===== src/rtl/uart_pkg.sv =====
// Shared types and constants for the UART receive path.
package uart_pkg;

    localparam int DEFAULT_BIT_CYCLES = 208;
    localparam int CNT_W              = 16;

    typedef enum logic [2:0] {
        ST_IDLE  = 3'd0,
        ST_START = 3'd1,
        ST_DATA  = 3'd2,
        ST_STOP  = 3'd3,
        ST_BREAK = 3'd4
    } rx_state_t;

endpackage


===== src/rtl/uart_rx_fifo.sv =====
// Show-ahead receive FIFO; pointers carry one extra wrap bit to separate full from empty.
module uart_rx_fifo #(
    parameter int WIDTH = 8,
    parameter int DEPTH = 4
) (
    input  logic             clk,
    input  logic             rst,
    input  logic             push,
    input  logic             pop,
    input  logic [WIDTH-1:0] wdata,
    output logic [WIDTH-1:0] rdata,
    output logic             empty,
    output logic             full
);

    localparam int AW = $clog2(DEPTH);
    localparam int PW = AW + 1;

    logic [WIDTH-1:0] mem_r [DEPTH];
    logic [PW-1:0]    wptr_r;
    logic [PW-1:0]    rptr_r;
    logic             do_pop_s;
    logic             do_push_s;

    assign empty = (wptr_r == rptr_r);
    assign full  = (wptr_r[AW] != rptr_r[AW]) && (wptr_r[AW-1:0] == rptr_r[AW-1:0]);
    assign rdata = mem_r[rptr_r[AW-1:0]];

    // A pop on an empty FIFO is ignored; a push into a full FIFO only lands if a pop frees a slot.
    assign do_pop_s  = pop & ~empty;
    assign do_push_s = push & (~full | do_pop_s);

    // Storage and pointer update.
    always_ff @(posedge clk) begin
        if (rst) begin
            wptr_r <= '0;
            rptr_r <= '0;
            for (int i = 0; i < DEPTH; i++) begin
                mem_r[i] <= '0;
            end
        end else begin
            if (do_push_s) begin
                mem_r[wptr_r[AW-1:0]] <= wdata;
                wptr_r                <= wptr_r + PW'(1);
            end
            if (do_pop_s) begin
                rptr_r <= rptr_r + PW'(1);
            end
        end
    end

endmodule


===== src/rtl/uart_receiver.sv =====
// 8N1 UART receiver: input synchronizer, mid-bit sampling FSM, sticky error flags and byte FIFO.
module uart_receiver
    import uart_pkg::*;
#(
    parameter int BIT_CYCLES = DEFAULT_BIT_CYCLES,
    parameter int FIFO_DEPTH = 4
) (
    input  logic       clk,
    input  logic       rst,
    input  logic       rx,
    input  logic       rd_en,
    output logic [7:0] rd_data,
    output logic       rd_valid,
    output logic       frame_err,
    output logic       overrun,
    input  logic       clr_err
);

    localparam logic [CNT_W-1:0] HALF_LOAD = CNT_W'(BIT_CYCLES / 2 - 1);
    localparam logic [CNT_W-1:0] FULL_LOAD = CNT_W'(BIT_CYCLES - 1);

    logic             sync1_r;
    logic             rxs_r;
    rx_state_t        state_r;
    logic [CNT_W-1:0] cnt_r;
    logic [2:0]       bit_idx_r;
    logic [7:0]       shift_r;
    logic             frame_err_r;
    logic             overrun_r;
    logic             cnt_zero_s;
    logic             push_s;
    logic             frame_set_s;
    logic             overrun_set_s;
    logic             fifo_empty_s;
    logic             fifo_full_s;

    // Two-flop synchronizer, preset to the idle level.
    always_ff @(posedge clk) begin
        if (rst) begin
            sync1_r <= 1'b1;
            rxs_r   <= 1'b1;
        end else begin
            sync1_r <= rx;
            rxs_r   <= sync1_r;
        end
    end

    assign cnt_zero_s = (cnt_r == '0);

    // Stop-bit outcome; push is combinational so the byte lands on the stop-sample edge itself.
    always_comb begin
        push_s        = 1'b0;
        frame_set_s   = 1'b0;
        overrun_set_s = 1'b0;
        if ((state_r == ST_STOP) && cnt_zero_s) begin
            if (rxs_r) begin
                push_s        = 1'b1;
                overrun_set_s = fifo_full_s & ~rd_en;
            end else begin
                frame_set_s = 1'b1;
            end
        end else begin
            push_s = 1'b0;
        end
    end

    // Receive FSM with bit timing counter.
    always_ff @(posedge clk) begin
        if (rst) begin
            state_r   <= ST_IDLE;
            cnt_r     <= '0;
            bit_idx_r <= 3'd0;
            shift_r   <= 8'd0;
        end else begin
            case (state_r)
                ST_IDLE: begin
                    if (!rxs_r) begin
                        state_r <= ST_START;
                        cnt_r   <= HALF_LOAD;
                    end
                end
                ST_START: begin
                    if (cnt_zero_s) begin
                        if (rxs_r) begin
                            state_r <= ST_IDLE;
                        end else begin
                            state_r   <= ST_DATA;
                            cnt_r     <= FULL_LOAD;
                            bit_idx_r <= 3'd0;
                        end
                    end else begin
                        cnt_r <= cnt_r - CNT_W'(1);
                    end
                end
                ST_DATA: begin
                    if (cnt_zero_s) begin
                        shift_r[bit_idx_r] <= rxs_r;
                        cnt_r              <= FULL_LOAD;
                        if (bit_idx_r == 3'd7) begin
                            state_r <= ST_STOP;
                        end else begin
                            bit_idx_r <= bit_idx_r + 3'd1;
                        end
                    end else begin
                        cnt_r <= cnt_r - CNT_W'(1);
                    end
                end
                ST_STOP: begin
                    if (cnt_zero_s) begin
                        state_r <= rxs_r ? ST_IDLE : ST_BREAK;
                    end else begin
                        cnt_r <= cnt_r - CNT_W'(1);
                    end
                end
                ST_BREAK: begin
                    if (rxs_r) begin
                        state_r <= ST_IDLE;
                    end
                end
                default: begin
                    state_r <= ST_IDLE;
                end
            endcase
        end
    end

    // Sticky error flags; a new error outranks a simultaneous clear.
    always_ff @(posedge clk) begin
        if (rst) begin
            frame_err_r <= 1'b0;
            overrun_r   <= 1'b0;
        end else begin
            if (frame_set_s) begin
                frame_err_r <= 1'b1;
            end else if (clr_err) begin
                frame_err_r <= 1'b0;
            end
            if (overrun_set_s) begin
                overrun_r <= 1'b1;
            end else if (clr_err) begin
                overrun_r <= 1'b0;
            end
        end
    end

    uart_rx_fifo #(
        .WIDTH(8),
        .DEPTH(FIFO_DEPTH)
    ) u_fifo (
        .clk  (clk),
        .rst  (rst),
        .push (push_s),
        .pop  (rd_en),
        .wdata(shift_r),
        .rdata(rd_data),
        .empty(fifo_empty_s),
        .full (fifo_full_s)
    );

    assign rd_valid  = ~fifo_empty_s;
    assign frame_err = frame_err_r;
    assign overrun   = overrun_r;

endmodule


===== config.mk =====
export PLATFORM = ihp-sg13g2
export DESIGN_NAME = uart_receiver
export DESIGN_NICKNAME = d
export VERILOG_FILES = /design/src/rtl/uart_pkg.sv /design/src/rtl/uart_rx_fifo.sv /design/src/rtl/uart_receiver.sv
export SDC_FILE = /design/constraint.sdc
export NUM_CORES = 1
export LEC_CHECK = 0
export ABC_CLOCK_PERIOD_IN_PS = 2490
export BUFFER_PORTS_ARGS = -buffer_cell sg13g2_buf_2
export CORE_ASPECT_RATIO = 1.4
export CORE_MARGIN = 25
export CORE_UTILIZATION = 45
export DETAILED_ROUTE_END_ITERATION = 12
export PLACE_DENSITY = 0.72
export SYNTH_ARGS = -nofsm -noshare
export SYNTH_HDL_FRONTEND = slang
export SYNTH_SLANG_ARGS = --single-unit

===== constraint.sdc =====
create_clock -name clk -period 2.49 [get_ports clk]
set_input_delay 0.1245 -clock clk [delete_from_list [all_inputs] [get_ports clk]]
set_output_delay 0.1245 -clock clk [all_outputs]
set_load 0.05 [all_outputs]

===== ihp-sg13g2_excerpts/config.mk =====
# From ihp-sg13g2/config.mk (excerpt)
# The design's config.mk overrides what is set with ?=.
export DONT_USE_CELLS += \
sg13g2_lgcp_1 \
sg13g2_sighold \
sg13g2_slgcp_1 \
sg13g2_dfrbp_2
export IO_PLACER_V ?= Metal2
export IO_PLACER_H ?= Metal3
export CORE_MARGIN ?= 17.5
export PLACE_DENSITY ?= 0.65
export MIN_ROUTING_LAYER    ?= Metal2
export MAX_ROUTING_LAYER    ?= Metal5

===== ihp-sg13g2_excerpts/tech.lef =====
# From ihp-sg13g2/lef/sg13g2_tech.lef (excerpt)
LAYER Metal1
  TYPE ROUTING ;
  DIRECTION HORIZONTAL ;
  PITCH 0.42 ;
  WIDTH 0.16 ;
END Metal1
LAYER Metal2
  TYPE ROUTING ;
  DIRECTION VERTICAL ;
  PITCH 0.48 ;
  WIDTH 0.20 ;
END Metal2
LAYER Metal3
  TYPE ROUTING ;
  DIRECTION HORIZONTAL ;
  PITCH 0.42 ;
  WIDTH 0.20 ;
END Metal3
LAYER Metal4
  TYPE ROUTING ;
  DIRECTION VERTICAL ;
  PITCH 0.48 ;
  WIDTH 0.20 ;
END Metal4
LAYER Metal5
  TYPE ROUTING ;
  DIRECTION HORIZONTAL ;
  PITCH 0.42 ;
  WIDTH 0.20 ;
END Metal5
# From ihp-sg13g2/lef/sg13g2_stdcell.lef (excerpt)
SITE CoreSite
  CLASS CORE ;
  SIZE 0.48 BY 3.78 ;
END CoreSite

===== ihp-sg13g2_excerpts/setRC.tcl =====
# From ihp-sg13g2/setRC.tcl (excerpt)
# kohm/um and pF/um, for estimates until the routed wires are extracted.
set_layer_rc -layer Metal2 -resistance 2.53519E-03 -capacitance 1.69121E-04
set_layer_rc -layer Metal3 -resistance 1.54329E-03 -capacitance 1.82832E-04
set_layer_rc -layer Metal4 -resistance 6.31424E-04 -capacitance 1.66454E-04
set_layer_rc -layer Metal5 -resistance 6.84051E-04 -capacitance 8.57431E-05
set_wire_rc -signal -resistance 2.07259E-03 -capacitance 1.73072E-04
set_wire_rc -clock -resistance 2.48603E-03 -capacitance 1.44812E-04

===== ihp-sg13g2_excerpts/cells.lib =====
/* Parts of the Liberty data used for synthesis and timing (excerpt, values as in the source).
   Cells: for some kinds of gate, the type with the most total area after synthesis (run 1). Some
   cells of the worst setup path after synthesis (run 1) are included. Some of that path's arcs have
   their delay table, with only the index points near the path's slews and loads. Where several
   tables fit an arc's edges, the slowest sets its delay; tables that set no delay on this path are
   left out. Further tables are examples, with their first few index points only. Everything else is
   left out. */
/* ihp-sg13g2/lib/sg13g2_stdcell_typ_1p20V_25C.lib */
library (sg13g2_stdcell_typ_1p20V_25C) {
  delay_model : table_lookup;
  capacitive_load_unit (1,pf);
  leakage_power_unit : "1pW";
  time_unit : "1ns";
  voltage_unit : "1V";
  nom_temperature : 25;
  nom_voltage : 1.2;
  operating_conditions (sg13g2_stdcell_typ_1p20V_25C) {
    process : 1;
    temperature : 25;
    voltage : 1.2;
  }
  lu_table_template (TIMING_DELAY_7x7ds1) {
    variable_1 : input_net_transition;
    variable_2 : total_output_net_capacitance;
  }
  power_lut_template (passive_POWER_7x1ds1) {
    variable_1 : input_transition_time;
  }
  cell (sg13g2_and2_1) {
    area : 9.072;
    cell_leakage_power : 137.61;
    pin (X) {
      direction : "output";
      function : "(A*B)";
      max_capacitance : 0.3;
      timing () {
        related_pin : "B";
        timing_sense : positive_unate;
        timing_type : combinational;
        cell_fall (TIMING_DELAY_7x7ds1) {
          index_1 ("0.0186, 0.0966, 0.174");
          index_2 ("0.001, 0.0234");
          values ( \
            "0.0614448, 0.117965", \
            "0.0973659, 0.155017", \
            "0.120862, 0.179861" \
          );
        }
      }
    }
    pin (A) {
      direction : "input";
      capacitance : 0.00254256;
    }
    pin (B) {
      direction : "input";
      capacitance : 0.00253612;
    }
  }
  cell (sg13g2_and4_1) {
    area : 14.5152;
    pin (X) {
      direction : "output";
      function : "(A*B*C*D)";
      max_capacitance : 0.3;
      timing () {
        related_pin : "C";
        timing_sense : positive_unate;
        timing_type : combinational;
        cell_rise (TIMING_DELAY_7x7ds1) {
          index_1 ("0.0186, 0.0966");
          index_2 ("0.001, 0.0234");
          values ( \
            "0.135677, 0.218892", \
            "0.163985, 0.247489" \
          );
        }
      }
      timing () {
        related_pin : "D";
        timing_sense : positive_unate;
        timing_type : combinational;
        cell_rise (TIMING_DELAY_7x7ds1) {
          index_1 ("0.0186, 0.0966, 0.174");
          index_2 ("0.001, 0.0234");
          values ( \
            "0.139669, 0.222515", \
            "0.167619, 0.250848", \
            "0.188147, 0.272422" \
          );
        }
      }
    }
    pin (A) {
      direction : "input";
      capacitance : 0.00236977;
    }
    pin (B) {
      direction : "input";
      capacitance : 0.00249579;
    }
    pin (C) {
      direction : "input";
      capacitance : 0.00249119;
    }
    pin (D) {
      direction : "input";
      capacitance : 0.00249915;
    }
  }
  cell (sg13g2_buf_4) {
    area : 14.5152;
    pin (X) {
      direction : "output";
      function : "A";
      max_capacitance : 1.2;
      timing () {
        related_pin : "A";
        timing_sense : positive_unate;
        timing_type : combinational;
        cell_rise (TIMING_DELAY_7x7ds1) {
          index_1 ("0.0186, 0.0966");
          index_2 ("0.001, 0.0936");
          values ( \
            "0.0708627, 0.146472", \
            "0.112562, 0.189354" \
          );
        }
      }
    }
    pin (A) {
      direction : "input";
      capacitance : 0.00370215;
    }
  }
  cell (sg13g2_dfrbpq_1) {
    area : 48.9888;
    cell_leakage_power : 510.516;
    pin (Q) {
      direction : "output";
      function : "IQ";
      max_capacitance : 0.3;
      timing () {
        related_pin : "CLK";
        timing_sense : non_unate;
        timing_type : rising_edge;
        cell_fall (TIMING_DELAY_7x7ds1) {
          index_1 ("0.0186, 0.0966");
          index_2 ("0.001, 0.0234");
          values ( \
            "0.154285, 0.209118", \
            "0.191894, 0.246853" \
          );
        }
      }
    }
    pin (CLK) {
      direction : "input";
      capacitance : 0.00276968;
      internal_power () {
        rise_power (passive_POWER_7x1ds1) {
          index_1 ("0.0186, 0.0966, 0.174");
          values ( \
            "0.0110468, 0.0106605, 0.0106869" \
          );
        }
      }
    }
    pin (D) {
      direction : "input";
      capacitance : 0.00141962;
    }
    pin (RESET_B) {
      direction : "input";
      capacitance : 0.00508666;
    }
    ff (IQ,IQN) {
      clear : "RESET_B'";
      clocked_on : "CLK";
      next_state : "D";
    }
  }
  cell (sg13g2_mux2_1) {
    area : 18.144;
    cell_leakage_power : 246.339;
    pin (X) {
      direction : "output";
      function : "(!S*A0)+(S*A1)";
      max_capacitance : 0.3;
      timing () {
        related_pin : "S";
        timing_sense : negative_unate;
        timing_type : combinational;
        when : "(A0 * !A1)";
        cell_fall (TIMING_DELAY_7x7ds1) {
          index_1 ("0.0186, 0.0966, 0.174");
          index_2 ("0.001, 0.0234, 0.039");
          values ( \
            "0.138607, 0.204684, 0.240811", \
            "0.171992, 0.237997, 0.274246", \
            "0.193266, 0.259153, 0.295551" \
          );
        }
      }
    }
    pin (A0) {
      direction : "input";
      capacitance : 0.00278055;
    }
    pin (A1) {
      direction : "input";
      capacitance : 0.00288461;
    }
    pin (S) {
      direction : "input";
      capacitance : 0.00505031;
    }
  }
  cell (sg13g2_nor4_2) {
    area : 21.7728;
    pin (Y) {
      direction : "output";
      function : "!(A+B+C+D)";
      max_capacitance : 0.6;
      timing () {
        related_pin : "A";
        timing_sense : negative_unate;
        timing_type : combinational;
        cell_rise (TIMING_DELAY_7x7ds1) {
          index_1 ("0.0186, 0.0966");
          index_2 ("0.001, 0.0468");
          values ( \
            "0.111204, 0.386114", \
            "0.13666, 0.41212" \
          );
        }
      }
    }
    pin (A) {
      direction : "input";
      capacitance : 0.00575888;
    }
    pin (B) {
      direction : "input";
      capacitance : 0.00571716;
    }
    pin (C) {
      direction : "input";
      capacitance : 0.00567206;
    }
    pin (D) {
      direction : "input";
      capacitance : 0.00553397;
    }
  }
}

# [After elaboration in Yosys (flattened, before gate mapping)]
# Memory sizes are Yosys's and may differ from the RTL's. A register that Yosys moved wholly into a read port is not among the register bits.
# Index checks and enable logic that the tools add are counted.
# W data, S select, Z words.
[totals] out_inout_bits=11 ramBits=32 register_bits=40 in_bits=5 mem_count=1
[classes] n_bitwise=7 muxes=42 n_addsub=4 n_reduce_logical=14 eq_ne=18 order_cmp=2
[memory_table] memory="u_fifo.mem_r" depth=4 word_bits=8 read_ports=1 rd_ports_with_merged_regs=1 write_ports=4 line_no="uart_rx_fifo.sv:19" text="logic [WIDTH-1:0] mem_r [DEPTH];"
[ops] op="$mux W16" count=5
[ops] op="$pmux W16 S4" count=1
[ops] op="$mux W3" count=11
[ops] op="$ne A2 B2 Y1 const B" count=9
[ops] op="$logic_not A16 Y1" count=1
[ops] op="$mux W1" count=16
[ops] op="$sub A16 B1 Y16 const B" count=1
[ops] op="$pmux W3 S5" count=1
[ops] op="$add A3 B1 Y3 const B" count=3
[ops] op="$bwmux W8" count=1
[ops] op="$mux W2" count=4
[ops] op="$mux W8" count=1
[ops] op="$reduce_or A8 Y1" count=1
[ops] op="$eq A3 B2 Y1 const B" count=2
[ops] op="$eq A3 B3 Y1 const B" count=2
[ops] op="$pmux W3 S2" count=1
[ops] op="$reduce_and A6 Y1" count=1
[ops] op="$reduce_bool A2 Y1" count=3
[ops] op="$reduce_and A5 Y1" count=1
[ops] op="$lt A3 B4 Y1 const B" count=1
[ops] op="$reduce_and A4 Y1" count=1
[ops] op="$reduce_bool A4 Y1" count=1
[ops] op="$and A1 B1 Y1" count=3
[ops] op="$demux W1 S3" count=1
[ops] op="other kinds (11)" count=15

# [Depth between registers and ports, before layout]
# Gate-level depths: netlist (run 1).
[logic_depth] ltp_word=10 mapped_depth=8 mapped_depth_nobuf=5

# [Cells and area by module]
# From an unflattened synthesis (run 1), not the netlist that was laid out.
[hier_totals] hier_cells=420 hier_area_um2=7275.6
[modules_own_cells] module="uart_rx_fifo" n_inst=1 seq_area_each_um2=1959.6 cells_per_inst=184 area_per_inst_um2=3650.6
[modules_own_cells] module="uart_receiver" n_inst=1 seq_area_each_um2=1665.6 cells_per_inst=236 area_per_inst_um2=3625.0

# [Least setup slack after synthesis (run 1)]
# No wires, ideal clock.
[synth_path] path_type="register -> register" startpoint="register cnt_r[7]" endpoint="memory u_fifo.mem_r[3][0]" path_stages_with_launch=8 n_path_buf=2 arrival_ns=1.155 synth_period_minus_slack_ns=1.272 setup_slack_ns=1.218 path_cell_list="dfrbpq_1 -> nor4_2 -> and4_1 -> buf_4 -> and4_1 -> buf_4 -> mux2_1 -> and2_1"
[synth_lines] element="start: declaration" line_no="uart_receiver.sv:25" text="logic [CNT_W-1:0] cnt_r;"
[synth_lines] element="start signal: assignment" line_no="uart_receiver.sv:92" text="cnt_r <= cnt_r - CNT_W'(1);"
[synth_lines] element="start signal: assignment" line_no="uart_receiver.sv:105" text="cnt_r <= cnt_r - CNT_W'(1);"
[synth_lines] element="start signal: assignment" line_no="uart_receiver.sv:112" text="cnt_r <= cnt_r - CNT_W'(1);"
[synth_lines] element="end: declaration" line_no="uart_rx_fifo.sv:19"

# [Use of the excerpt's cells after synthesis (run 1)]
[synth_cells_by_type] cell_type="dfrbpq_1" count=74 total_area_um2=3625.2
[synth_cells_by_type] cell_type="mux2_1" count=45 total_area_um2=816.5
[synth_cells_by_type] cell_type="and2_1" count=37 total_area_um2=335.7
[synth_cells_by_type] cell_type="buf_4" count=5 total_area_um2=72.6
[synth_cells_by_type] cell_type="nor4_2" count=3 total_area_um2=65.3
[synth_cells_by_type] cell_type="and4_1" count=3 total_area_um2=43.5
[synth_cells_by_type] cell_type="types not in the excerpt (27)" count=231 total_area_um2=2351.3
[synth_cells_by_type] cell_type="all cells" count=398 total_area_um2=7310.1

# [Worst setup path after synthesis (run 1), arc by arc]
# No wires, ideal clock.
[synth_launch] path_type="register -> register" launch_clock_arrival_ns=0.0000
[synth_arcs] cell_type="dfrbpq_1" pins="CLK->Q" edge_in_out="rise->fall" in_slew_ns=0.0000 fanout=4 load_pF=0.0148 arc_delay_ns=0.1790 out_arrival_ns=0.1790
[synth_arcs] cell_type="nor4_2" pins="A->Y" edge_in_out="fall->rise" in_slew_ns=0.0540 fanout=3 load_pF=0.0088 arc_delay_ns=0.1697 out_arrival_ns=0.3487
[synth_arcs] cell_type="and4_1" pins="D->X" edge_in_out="rise->rise" in_slew_ns=0.1381 fanout=1 load_pF=0.0039 arc_delay_ns=0.1893 out_arrival_ns=0.5380
[synth_arcs] cell_type="buf_4" pins="A->X" edge_in_out="rise->rise" in_slew_ns=0.0443 fanout=10 load_pF=0.0299 arc_delay_ns=0.1083 out_arrival_ns=0.6463
[synth_arcs] cell_type="and4_1" pins="C->X" edge_in_out="rise->rise" in_slew_ns=0.0474 fanout=1 load_pF=0.0039 arc_delay_ns=0.1568 out_arrival_ns=0.8031
[synth_arcs] cell_type="buf_4" pins="A->X" edge_in_out="rise->rise" in_slew_ns=0.0427 fanout=9 load_pF=0.0459 arc_delay_ns=0.1206 out_arrival_ns=0.9236
[synth_arcs] cell_type="mux2_1" pins="S->X" edge_in_out="rise->fall" in_slew_ns=0.0623 fanout=1 load_pF=0.0025 arc_delay_ns=0.1617 out_arrival_ns=1.0853
[synth_arcs] cell_type="and2_1" pins="B->X" edge_in_out="fall->fall" in_slew_ns=0.0345 fanout=1 load_pF=0.0014 arc_delay_ns=0.0698 out_arrival_ns=1.1552
[synth_path_end] arrival_ns=1.1552 required_time_ns=2.3729 setup_slack_ns=1.2177

==> key figures, run 1 <==
Critical path
  • Worst path cell trace: nor4_2, and2_1, nand4_1, mux2_1, and2_1
  • Worst reg2reg path startpoint: cnt_r[12]$_SDFFE_PP0P_
  • Worst path most repeated cell: and2_1
  • R2R setup slack: 730 ps
  • R2R cell count: 5
  • Worst Path Required: approximately 2700 ps
  • CP Data Arrival Time: around 1900 ps
  • Reg-to-reg endpoint: u_fifo.mem_r[0][1]$_SDFFCE_PN0P_
  • Slowest stage delay, CP: a little over 600 ps
  • Critical path origin: cnt_r[12]$_SDFFE_PP0P_
  • CP top delay family: simple AND/OR/NAND/NOR gates
  • WP buf/inv: 0
  • Critical setup path kind: reg -> reg
  • CP Max Fanout: 8
  • Worst setup EP type: flop
  • Critical path startpoint category: flop
  • Critical Path Slowest Stage Cell: nand4_1

Synthesis
  • Syn avg cell area: 18.4 um2
  • Syn Std Cell Area: approximately 7300 um2
  • Yosys reg bits: 74
  • Main synth FF type: dfrbpq_1
  • Mapped Cells: around 400
  • Yosys warns: 1
  • Seq/Total Area, Yosys: 0.496
  • Yosys cell types: 33

Clocking
  • Postcts setup bufs: 0
  • Clock latency on the worst-skew pair: just under 300 ps
  • Sink Count: 74
  • CTS max path bufs: 2
  • CTS Root Cell: buf_8
  • CTS H-tree lvls: 4
  • Clk slew on worst S/H paths: ~30 ps
  • TritonCTS clock tree: done
  • CTS Buf Count: 17

Power
  • Worst VDD drop: between 0.007 and 0.008 V
  • Pwr Density: roughly 420 nW/um2
  • P_leak: 0.493 uW

Worst hold path
  • Worst Hold End: frame_err$_SDFFE_PP0P_
  • Hold path depth: 4
  • Hold_sp: clr_err
  • Worst hold-check path type: in -> reg

Die
  • Starting density of the core: 0.463
  • Vert. Die Dim: about 200 um
  • DIE AREA: 31700 um2
  • Row cnt: 39
  • Core Box Area: 15800 um2
  • Tap cell count: 0
  • Die extent in x: 158 um
  • Number of top-level pins: 16

Routing
  • First-pass DRT Iterations: 4
  • DRC viols: 0
  • Routed WL per cell: between 20 and 25 um
  • DR vias/cell: ~5.8
  • Detailed-route via count: roughly 2900
  • Antenna viol nets, final: 0
  • Final WL: roughly 11000 um
  • DRT iter0 DRCs: 147

Timing
  • Max-fanout violation count: 1
  • Final Critical Period: around 1800 ps
  • Hold Vio Cnt, Final: 0
  • FMAX: roughly 0.57 GHz
  • Clock Skew: approximately 5.3 ps
  • Setup violators final: 0
  • Max-slew violations: 0
  • Hold slack: 37.8 ps
  • Final worst-path cycle share: 0.708
  • RSZ-0062 raised after global routing: false
  • Slew headroom: 0.708
  • Worst-Margin Slew: 732 ps
  • Fin Setup TNS: 0 ps
  • Setup slack after layout: slightly above 700 ps

Final layout
  • Ant. Diodes: 0
  • Layout Nets: 502
  • Fin cells: between 500 and 600
  • Area Growth Syn to Fin: 18.5%
  • Fillers: around 860
  • Share of cells above drive strength 1: 0.0778

Place
  • Pre-CTS setup slack: around 670 ps
  • Placed cells: 477
  • IO buf count: 15
  • Routability cong.: about 0.46
  • Post-DP HPWL: roughly 8300 um

Global routing
  • GRT Total Usage: 0.0515
  • Largest net degree at the start of global routing: 17
  • Initial antenna violation count: 0
  • Vias in the first global route: approximately 3000
  • Total grt overflow: 0
  • First-pass GRT wire length: 18300 um

Flow run
  • Max-Cap Viols: 0

Outcome
  • Failing checks: max-fanout violations
  • Run status: finished, violations left
-- kinds of logic after synthesis --
| logic type | synth area share |
|---|---|
| simple gates | 0.213 |
| other cells | 0.000993 |
| buf+inv | 0.0482 |
| xor+xnor | 0.0159 |
| mux | 0.153 |
| flops | 0.496 |
| compound gates | 0.0730 |
-- layer usage --
layer,up-vias,global-route usage,wire length [um]
Metal5,-,0,0
Metal4,0,0,424
Metal3,74,0.0707,4040
Metal2,1248,0.143,6370
Metal1,1585,-,-
-- synth_stat cells (5+ instances only) --
library cell	instances	area, um2
buf_2	6	54.4
nor2_1	27	196
nor4_1	7	76.2
nor3_1	14	127
a21oi_1	17	154
and2_1	37	336
nand2_1	15	109
nand3b_1	6	76.2
nor2b_1	17	154
nand3_1	11	99.8
nand4_1	11	120
a21o_1	11	140
mux2_1	45	816
buf_1	19	138
buf_4	5	72.6
o21ai_1	20	181
dfrbpq_1	74	3630
mux4_1	8	305
inv_1	16	87.1
-- layout make-up --
type,instances,area [um2],area share
inverter,16,87.1,0.0101
sequential,74,3630,0.419
timing repair buffer,37,305,0.0352
clock buffer,17,749,0.0865
clock inverter,6,32.7,0.00377
multi-input combinational,277,3330,0.384
tie,74,537,0.0620
-- worst min-delay path: stages --
cell	delay [ps]
buf_2	50
inv_1	30
nand2_1	40
a21oi_1	50
-- power by group --
group / total (uW) / switching, uW / internal [uW]
clock: 1360 / 395 / 967
combinational: 566 / 371 / 194
sequential: 1740 / 43.3 / 1690
total: 3660 / 810 / 2850
-- flip-flops by register name, summed over array words and instances, names as in the netlist, named ones only --
register       flops
u_fifo.mem_r      32
cnt_r             16
shift_r            8
bit_idx_r          3
state_r            3
u_fifo.rptr_r      3
u_fifo.wptr_r      3
frame_err          1
overrun            1
rxs_r              1
sync1_r            1
-- what timing repair did --
action                                 CTS  global route
endpoints found under the hold margin    1             0
hold buffers                             1             0
resized for setup                        0             0
setup endpoints to repair                0             0
-- layout by cell type (no fill, tap or decap), drive strengths merged --
cell / instances
or4: 1
a21oi: 17
mux2: 45
nor4: 10
a221oi: 1
xnor2: 4
xor2: 4
nor2: 27
nand3: 11
nand4: 11
and3: 1
dlygate4sd3: 1
o21ai: 20
or3: 3
nor3: 17
nand2: 16
buf: 53
dfrbpq: 74
and4: 3
inv: 22
a21o: 11
tiehi: 74
nand3b: 6
or2: 2
mux4: 8
nand2b: 1
a22oi: 4
and2: 37
nor2b: 17
-- worst max-delay path by stage --
| stage | end | slack, ps | cells past startpoint |
|---|---|---|---|
| finish | u_fifo.mem_r[0][1]$_SDFFCE_PN0P_ | 730 | 5 |
| detailed placement | u_fifo.mem_r[0][1]$_SDFFCE_PN0P_ | 670 | 5 |
| floorplan | u_fifo.mem_r[3][0]$_DFFE_PP_ | 1220 | 7 |
| global route | u_fifo.mem_r[0][4]$_SDFFCE_PN0P_ | 530 | 5 |
| CTS | u_fifo.mem_r[0][3]$_SDFFCE_PN0P_ | 660 | 5 |
| global placement | u_fifo.mem_r[0][1]$_SDFFCE_PN0P_ | 700 | 5 |
-- metrics by stage --
step / cell area [um2] / power, uW / util
finish: 8660 / 3660 / 0.549
detailed placement: 7860 / 2310 / 0.498
CTS: 8660 / 3690 / 0.549
global route: 8660 / 3830 / 0.549
global placement: 7860 / 2290 / 0.498
floorplan: 7840 / 2220 / -
(Power assumes the default switching activity.)
==> run 2, diff against run 1 <==
Settings changed: ABC_AREA set to 1, ABC_CLOCK_PERIOD_IN_PS 2490 to 1500, PLACE_DENSITY 0.72 to 0.74.
Clock period 2.49 ns to 1.5 ns, I/O delays scaled along.
==> run 2 against run 1 <==
Clock skew about the same; critical path depth up 10; the flow finishes with violations (max-fanout violations, negative setup slack); synthesized cell count up 21%.
==> key figures, run 2 <==
Critical path
  • Setup crit end: u_fifo.mem_r[0][5]$_SDFFCE_PN0P_
  • Reg-to-reg endpoint: u_fifo.mem_r[0][5]$_SDFFCE_PN0P_
  • Worst Path Required: roughly 1700 ps
  • Worst reg2reg path startpoint: cnt_r[0]$_SDFFE_PP0P_
  • Slowest stage delay, CP: between 150 and 200 ps
  • CP Max Fanout: 6
  • CP top delay family: simple AND/OR/NAND/NOR gates
  • Critical setup path kind: reg -> reg
  • WP buf/inv: 5
  • Critical path origin: cnt_r[0]$_SDFFE_PP0P_
  • R2R setup slack: -310 ps
  • R2R cell count: 15
  • Critical path startpoint category: flop
  • CP Data Arrival Time: between 1500 and 2000 ps
  • Critical Path Slowest Stage Cell: dfrbpq_2
  • Critical path depth in cells: 15
  • Worst setup EP type: flop
  • Worst path cell trace: nor2_2, nand4_1, buf_1, nor3_2, nand4_1, buf_2, nor3_2, nand4_1, nor3_2, buf_2, buf_8, a21oi_2, buf_8, nand2_2, nand2_1

Final layout
  • Leading cell type in the layout, fill and taps excluded: nand2_1
  • Area Growth Syn to Fin: 35.4%
  • Fillers: about 780
  • Largest regs: u_fifo.mem_r: 32 flops, cnt_r: 16 flops, shift_r: 8 flops
  • Ant. Diodes: 0
  • Finished Cell Area: slightly below 10000 um2
  • Most frequent cells in the layout: nand2_1 (82), buf_1 (78), tiehi (74)
  • Number of flip-flops under the largest register name: 32
  • Layout Nets: 668
  • Register bank with the most flops: u_fifo.mem_r
  • Share of cells above drive strength 1: 0.216
  • Fin cells: a little under 700

Timing
  • Setup violators final: 67
  • Hold Vio Cnt, Final: 0
  • FMAX: 0.552 GHz
  • Slew headroom: 0.876
  • Max-fanout violation count: 1
  • Max-slew violations: 0
  • Clock Skew: ~5.2 ps
  • Fin Setup TNS: -16960 ps
  • RSZ-0062 raised after global routing: true
  • Final worst-path cycle share: 1.21
  • Worst-Margin Slew: 311 ps
  • Hold slack: just over 90 ps
  • Setup slack after layout: -310 ps
  • Final Critical Period: approximately 1800 ps

Routing
  • First-pass DRT Iterations: 4
  • DR top layer: Metal4
  • DRC viols: 0
  • DR vias/cell: between 5 and 6
  • Routed wl Metal3: roughly 4900 um
  • Detailed-route via count: ~3900
  • Antenna viol nets, final: 0
  • Wl on Metal2: ~8600 um
  • DRT iter0 DRCs: between 200 and 300
  • Final WL: around 15000 um
  • Routed WL per cell: ~21 um
  • Metal4 Wirelength: between 1000 and 1500 um

Synthesis
  • Main synth FF type: dfrbpq_1
  • Top-count cell post-synth: nand2_1
  • Largest area contributor in the netlist: dfrbpq_1
  • Yosys warns: 1
  • Mapped Cells: about 480
  • Syn avg cell area: 15.0 um2
  • Synth top cells by count: nand2_1 (121), dfrbpq_1 (74), a21oi_1 (48)
  • Largest cells by area after synthesis: dfrbpq_1 (50%), nand2_1 (12%), a21oi_1 (6.0%)
  • Top cell type's share of synthesized area: 0.500
  • Seq/Total Area, Yosys: 0.500
  • Yosys reg bits: 74
  • Syn Std Cell Area: 7250 um2
  • Yosys cell types: 26

Worst hold path
  • Worst hold-check path type: in -> reg

Die
  • DIE AREA: 31500 um2
  • Starting density of the core: 0.462
  • Vert. Die Dim: ~200 um
  • Core Box Area: ~16000 um2
  • Tap cell count: 0
  • Number of top-level pins: 16
  • Row cnt: 39
  • Die extent in x: approximately 160 um

Global routing
  • First-pass GRT wire length: approximately 22000 um
  • Initial antenna violation count: 0
  • Vias in the first global route: between 3000 and 4000
  • Largest net degree at the start of global routing: 17
  • GRT Total Usage: 0.0632
  • Total grt overflow: 0

Outcome
  • Run status: finished, violations left
  • Failing checks: max-fanout violations, negative setup slack

Clocking
  • CTS H-tree lvls: 4
  • CTS Buf Count: 17
  • TritonCTS clock tree: done
  • CTS max path bufs: 2
  • CTS Root Cell: buf_8
  • Clk slew on worst S/H paths: approximately 30 ps
  • Clock latency on the worst-skew pair: about 300 ps
  • Sink Count: 74

Power
  • P_leak: 0.438 uW
  • Worst VDD drop: approximately 0.011 V
  • Pwr Density: between 700 and 800 nW/um2

Place
  • Routability cong.: 0.500
  • Placed cell area: a little over 8000 um2
  • Post-DP HPWL: about 10000 um
  • Pre-CTS setup slack: -184 ps
  • Placed cells: slightly above 600
  • IO buf count: 15

Flow run
  • Max-Cap Viols: 0
run 2: how the worst min path moves through the flow:
stage	startpoint	to	slack, ps	cells after the start
2_1_floorplan	rx	sync1_r$_SDFF_PP1_	170	1
3_3_place_gp	rx	sync1_r$_SDFF_PP1_	240	2
3_5_place_dp	rx	sync1_r$_SDFF_PP1_	240	2
4_1_cts	rd_en	flop	60	5
5_1_grt	rd_en	flop	100	5
6_report	rd_en	flop	90	5
run 2: worst register-to-register path, stage delays in order, from the launching register on:
cell and delay (ps):
dfrbpq_2 190, nor2_2 70, nand4_1 110, buf_1 100, nor3_2 80, nand4_1 110
buf_2 110, nor3_2 100, nand4_1 190, nor3_2 130, buf_2 150, buf_8 90
a21oi_2 90, buf_8 110, nand2_2 40, nand2_1 40
run 2: per-stage QoR:
stage                      util  power (uW)
final                     0.625        7050
after global routing      0.625        7360
after CTS                 0.598        6760
after detailed placement  0.516        4230
after global placement    0.516        4180
after floorplan               -        3840
run 2: layout make-up:
class | instances | area [um2] | share of cell area
clock buffer | 26 | 815 | 0.0830
timing repair buffer | 113 | 1230 | 0.125
sequential | 74 | 3630 | 0.370
inverter | 35 | 218 | 0.0222
multi-input combinational | 348 | 3360 | 0.342
clock inverter | 6 | 32.7 | 0.00333
tie | 74 | 537 | 0.0547
run 2: report_power, final:
group	switching, uW	internal (uW)	total [uW]
registers	102	2920	3030
clock network	688	1670	2360
logic	954	709	1660
run 2: cells by family after synthesis:
group / count (synthesis) / synth area share
AO/OA/AOI/OAI: 76 / 0.0993
XOR/XNOR: 10 / 0.0200
buffers and inverters: 60 / 0.0771
flip-flops: 74 / 0.500
other: 1 / 0.00100
AND/OR/NAND/NOR: 262 / 0.303
run 2: what timing repair did:
item	4_1_cts	5_1_grt
pin swaps	9	28
endpoints found under the hold margin	3	0
hold buffers	2	0
setup buffers	25	42
endpoints found under the setup margin	65	67
resized for setup	33	65
cloned	0	0
run 2: metal layers:
layer | up-vias | track usage
Metal1 | 1997 | -
Metal2 | 1718 | 0.184
Metal3 | 155 | 0.0786
Metal4 | 0 | 0.00277
Metal5 | - | 0
==> run 3, diff against run 2 <==
Settings changed: PLACE_DENSITY 0.74 to 0.65.
==> run 3 against run 2 <==
Global-route usage down 0.30 points; the flow still finishes with violations (max-fanout violations, negative setup slack); clock-buffer cell count unchanged; setup slack better by 140 ps; highest routed layer unchanged; die area unchanged; critical path depth fell by 4; cell count shrank 2.2%; sequential share of layout area is 0.97 points higher.
==> key figures, run 3 (synthesis results as in run 2) <==
Die
  • Vert. Die Dim: ~200 um
  • Row cnt: 39
  • Number of top-level pins: 16
  • Core Box Area: roughly 16000 um2
  • Starting density of the core: 0.462
  • DIE AREA: 31500 um2
  • Die extent in x: approximately 160 um
  • Tap cell count: 0

Critical path
  • Critical path startpoint category: flop
  • CP Max Fanout: 8
  • R2R setup slack: -170 ps
  • CP Data Arrival Time: 1850 ps
  • Critical setup path kind: reg -> reg
  • Worst setup EP type: flop
  • R2R cell count: 11
  • Worst Path Required: 1680 ps

Timing
  • Hold slack: approximately 77 ps
  • Final Critical Period: between 1500 and 2000 ps
  • RSZ-0062 raised after global routing: true
  • Slew headroom: 0.875
  • Worst-Margin Slew: approximately 310 ps
  • Max-slew violations: 0
  • Clock Skew: ~5.6 ps
  • Final worst-path cycle share: 1.11
  • Max-fanout violation count: 1
  • FMAX: 0.599 GHz
  • Setup slack after layout: -170 ps
  • Hold Vio Cnt, Final: 0
  • Setup violators final: 64

Final layout
  • Register bank with the most flops: u_fifo.mem_r
  • Register area: between 3000 and 4000 um2
  • Multi-input logic area: 3310 um2
  • Number of flip-flops under the largest register name: 32
  • Fillers: 851
  • Share of cells above drive strength 1: 0.198
  • Finished Core Util: 0.609
  • Layout Nets: 653
  • Ant. Diodes: 0
  • Area Growth Syn to Fin: 31.9%
  • Largest regs: u_fifo.mem_r: 32 flops, cnt_r: 16 flops, shift_r: 8 flops
  • Leading cell type in the layout, fill and taps excluded: nand2_1
  • Most frequent cells in the layout: nand2_1 (86), tiehi (74), dfrbpq_1 (72)

Routing
  • DRC viols: 0
  • Routed wl Metal3: between 4000 and 5000 um
  • Routed WL per cell: 20.1 um
  • Final WL: about 13000 um
  • Antenna viol nets, final: 0
  • Wl on Metal2: between 8000 and 9000 um
  • DRT iter0 DRCs: between 150 and 200
  • First-pass DRT Iterations: 4
  • DR vias/cell: around 5.4
  • Metal4 Wirelength: ~330 um
  • Detailed-route via count: ~3600

Clocking
  • CTS Root Cell: buf_8
  • Sink Count: 74
  • TritonCTS clock tree: done
  • Clock latency on the worst-skew pair: about 300 ps
  • CTS H-tree lvls: 4
  • CTS Buf Count: 17
  • Clk slew on worst S/H paths: 30 ps
  • CTS max path bufs: 2

Power
  • Worst VDD drop: 0.0131 V
  • Pwr Density: roughly 720 nW/um2
  • P_leak: 0.440 uW

Outcome
  • Failing checks: max-fanout violations, negative setup slack
  • Run status: finished, violations left

Worst hold path
  • Hold path depth: 4
  • Worst hold-check path type: in -> reg

Global routing
  • Initial antenna violation count: 0
  • Total grt overflow: 0
  • Largest net degree at the start of global routing: 17
  • First-pass GRT wire length: ~21000 um
  • GRT Total Usage: 0.0603
  • Vias in the first global route: 3546

Place
  • Routability cong.: 0.509
  • IO buf count: 15
  • Post-DP HPWL: roughly 9800 um

Flow run
  • Max-Cap Viols: 0
-- run 3: changes by cell type in the layout (fill, tap and decap cells not counted), moves of 3 or more --
cell	before	now
a21oi_1	35	38
a21oi_2	16	13
buf_1	78	67
nand2_1	82	86
nand2_2	41	37
-- run 3: timing repair --
| item | in CTS | in global routing |
|---|---|---|
| hold buffers | 3 | 0 |
| endpoints found under the hold margin | 7 | 0 |
| gates cloned | 0 | 0 |
| endpoints found under the setup margin | 64 | 67 |
| setup buffers | 11 | 8 |
| pin swaps | 1 | 13 |
| gates resized for setup | 7 | 64 |
-- run 3: final cells by class --
cell class | count | area share
clock buffer | 26 | 0.0852
inverter | 35 | 0.0212
multi-input combinational | 348 | 0.347
clock inverter | 6 | 0.00341
timing repair buffer | 98 | 0.108
tie | 74 | 0.0561
sequential | 74 | 0.379
-- run 3: critical path, cell delays in order, from the launching register on --
cell	delay, ps
dfrbpq_2	180
nor2_2	60
nand4_1	150
nor3_2	110
nand4_1	160
nor3_2	110
nand4_1	160
nor3_2	180
buf_8	140
a21oi_2	150
nand2_1	80
nand2_1	60
-- run 3: metal layers --
metal / track usage / vias up / share of wire
Metal1: - / 1956 / -
Metal2: 0.175 / 1548 / 0.62
Metal3: 0.0770 / 53 / 0.35
Metal4: 0.000146 / 0 / 0.025
Metal5: 0 / - / 0
-- run 3: stage by stage --
| step | TNS, ps | setup WS [ps] | cells | total power (uW) | instance area (um2) |
|---|---|---|---|---|---|
| floorplan | -13660 | -278 | 556 | 3840 | 7800 |
| global placement | -3650 | -98.9 | 609 | 4220 | 8180 |
| detailed placement | -5390 | -138 | 609 | 4240 | 8180 |
| CTS | -5490 | -147 | 655 | 6710 | 9200 |
| global route | -16610 | -317 | 661 | 7180 | 9570 |
| finish | -6760 | -170 | 661 | 6880 | 9570 |
-- run 3: where the power goes --
| part | switching, uW | internal [uW] |
|---|---|---|
| clock | 694 | 1670 |
| sequential | 100 | 2920 |
| combinational | 843 | 642 |
| total | 1640 | 5240 |
-- run 3: path summary, 6_finish.rpt --
check / start / end
hold reg to reg: sync1_r$_SDFF_PP1_ / rxs_r$_SDFF_PP1_
setup / recovery: cnt_r[0]$_SDFFE_PP0P_ / u_fifo.mem_r[1][3]$_SDFFCE_PN0P_
hold / removal: rd_en / overrun$_SDFFE_PP0P_
setup reg to reg: cnt_r[0]$_SDFFE_PP0P_ / u_fifo.mem_r[1][3]$_SDFFCE_PN0P_
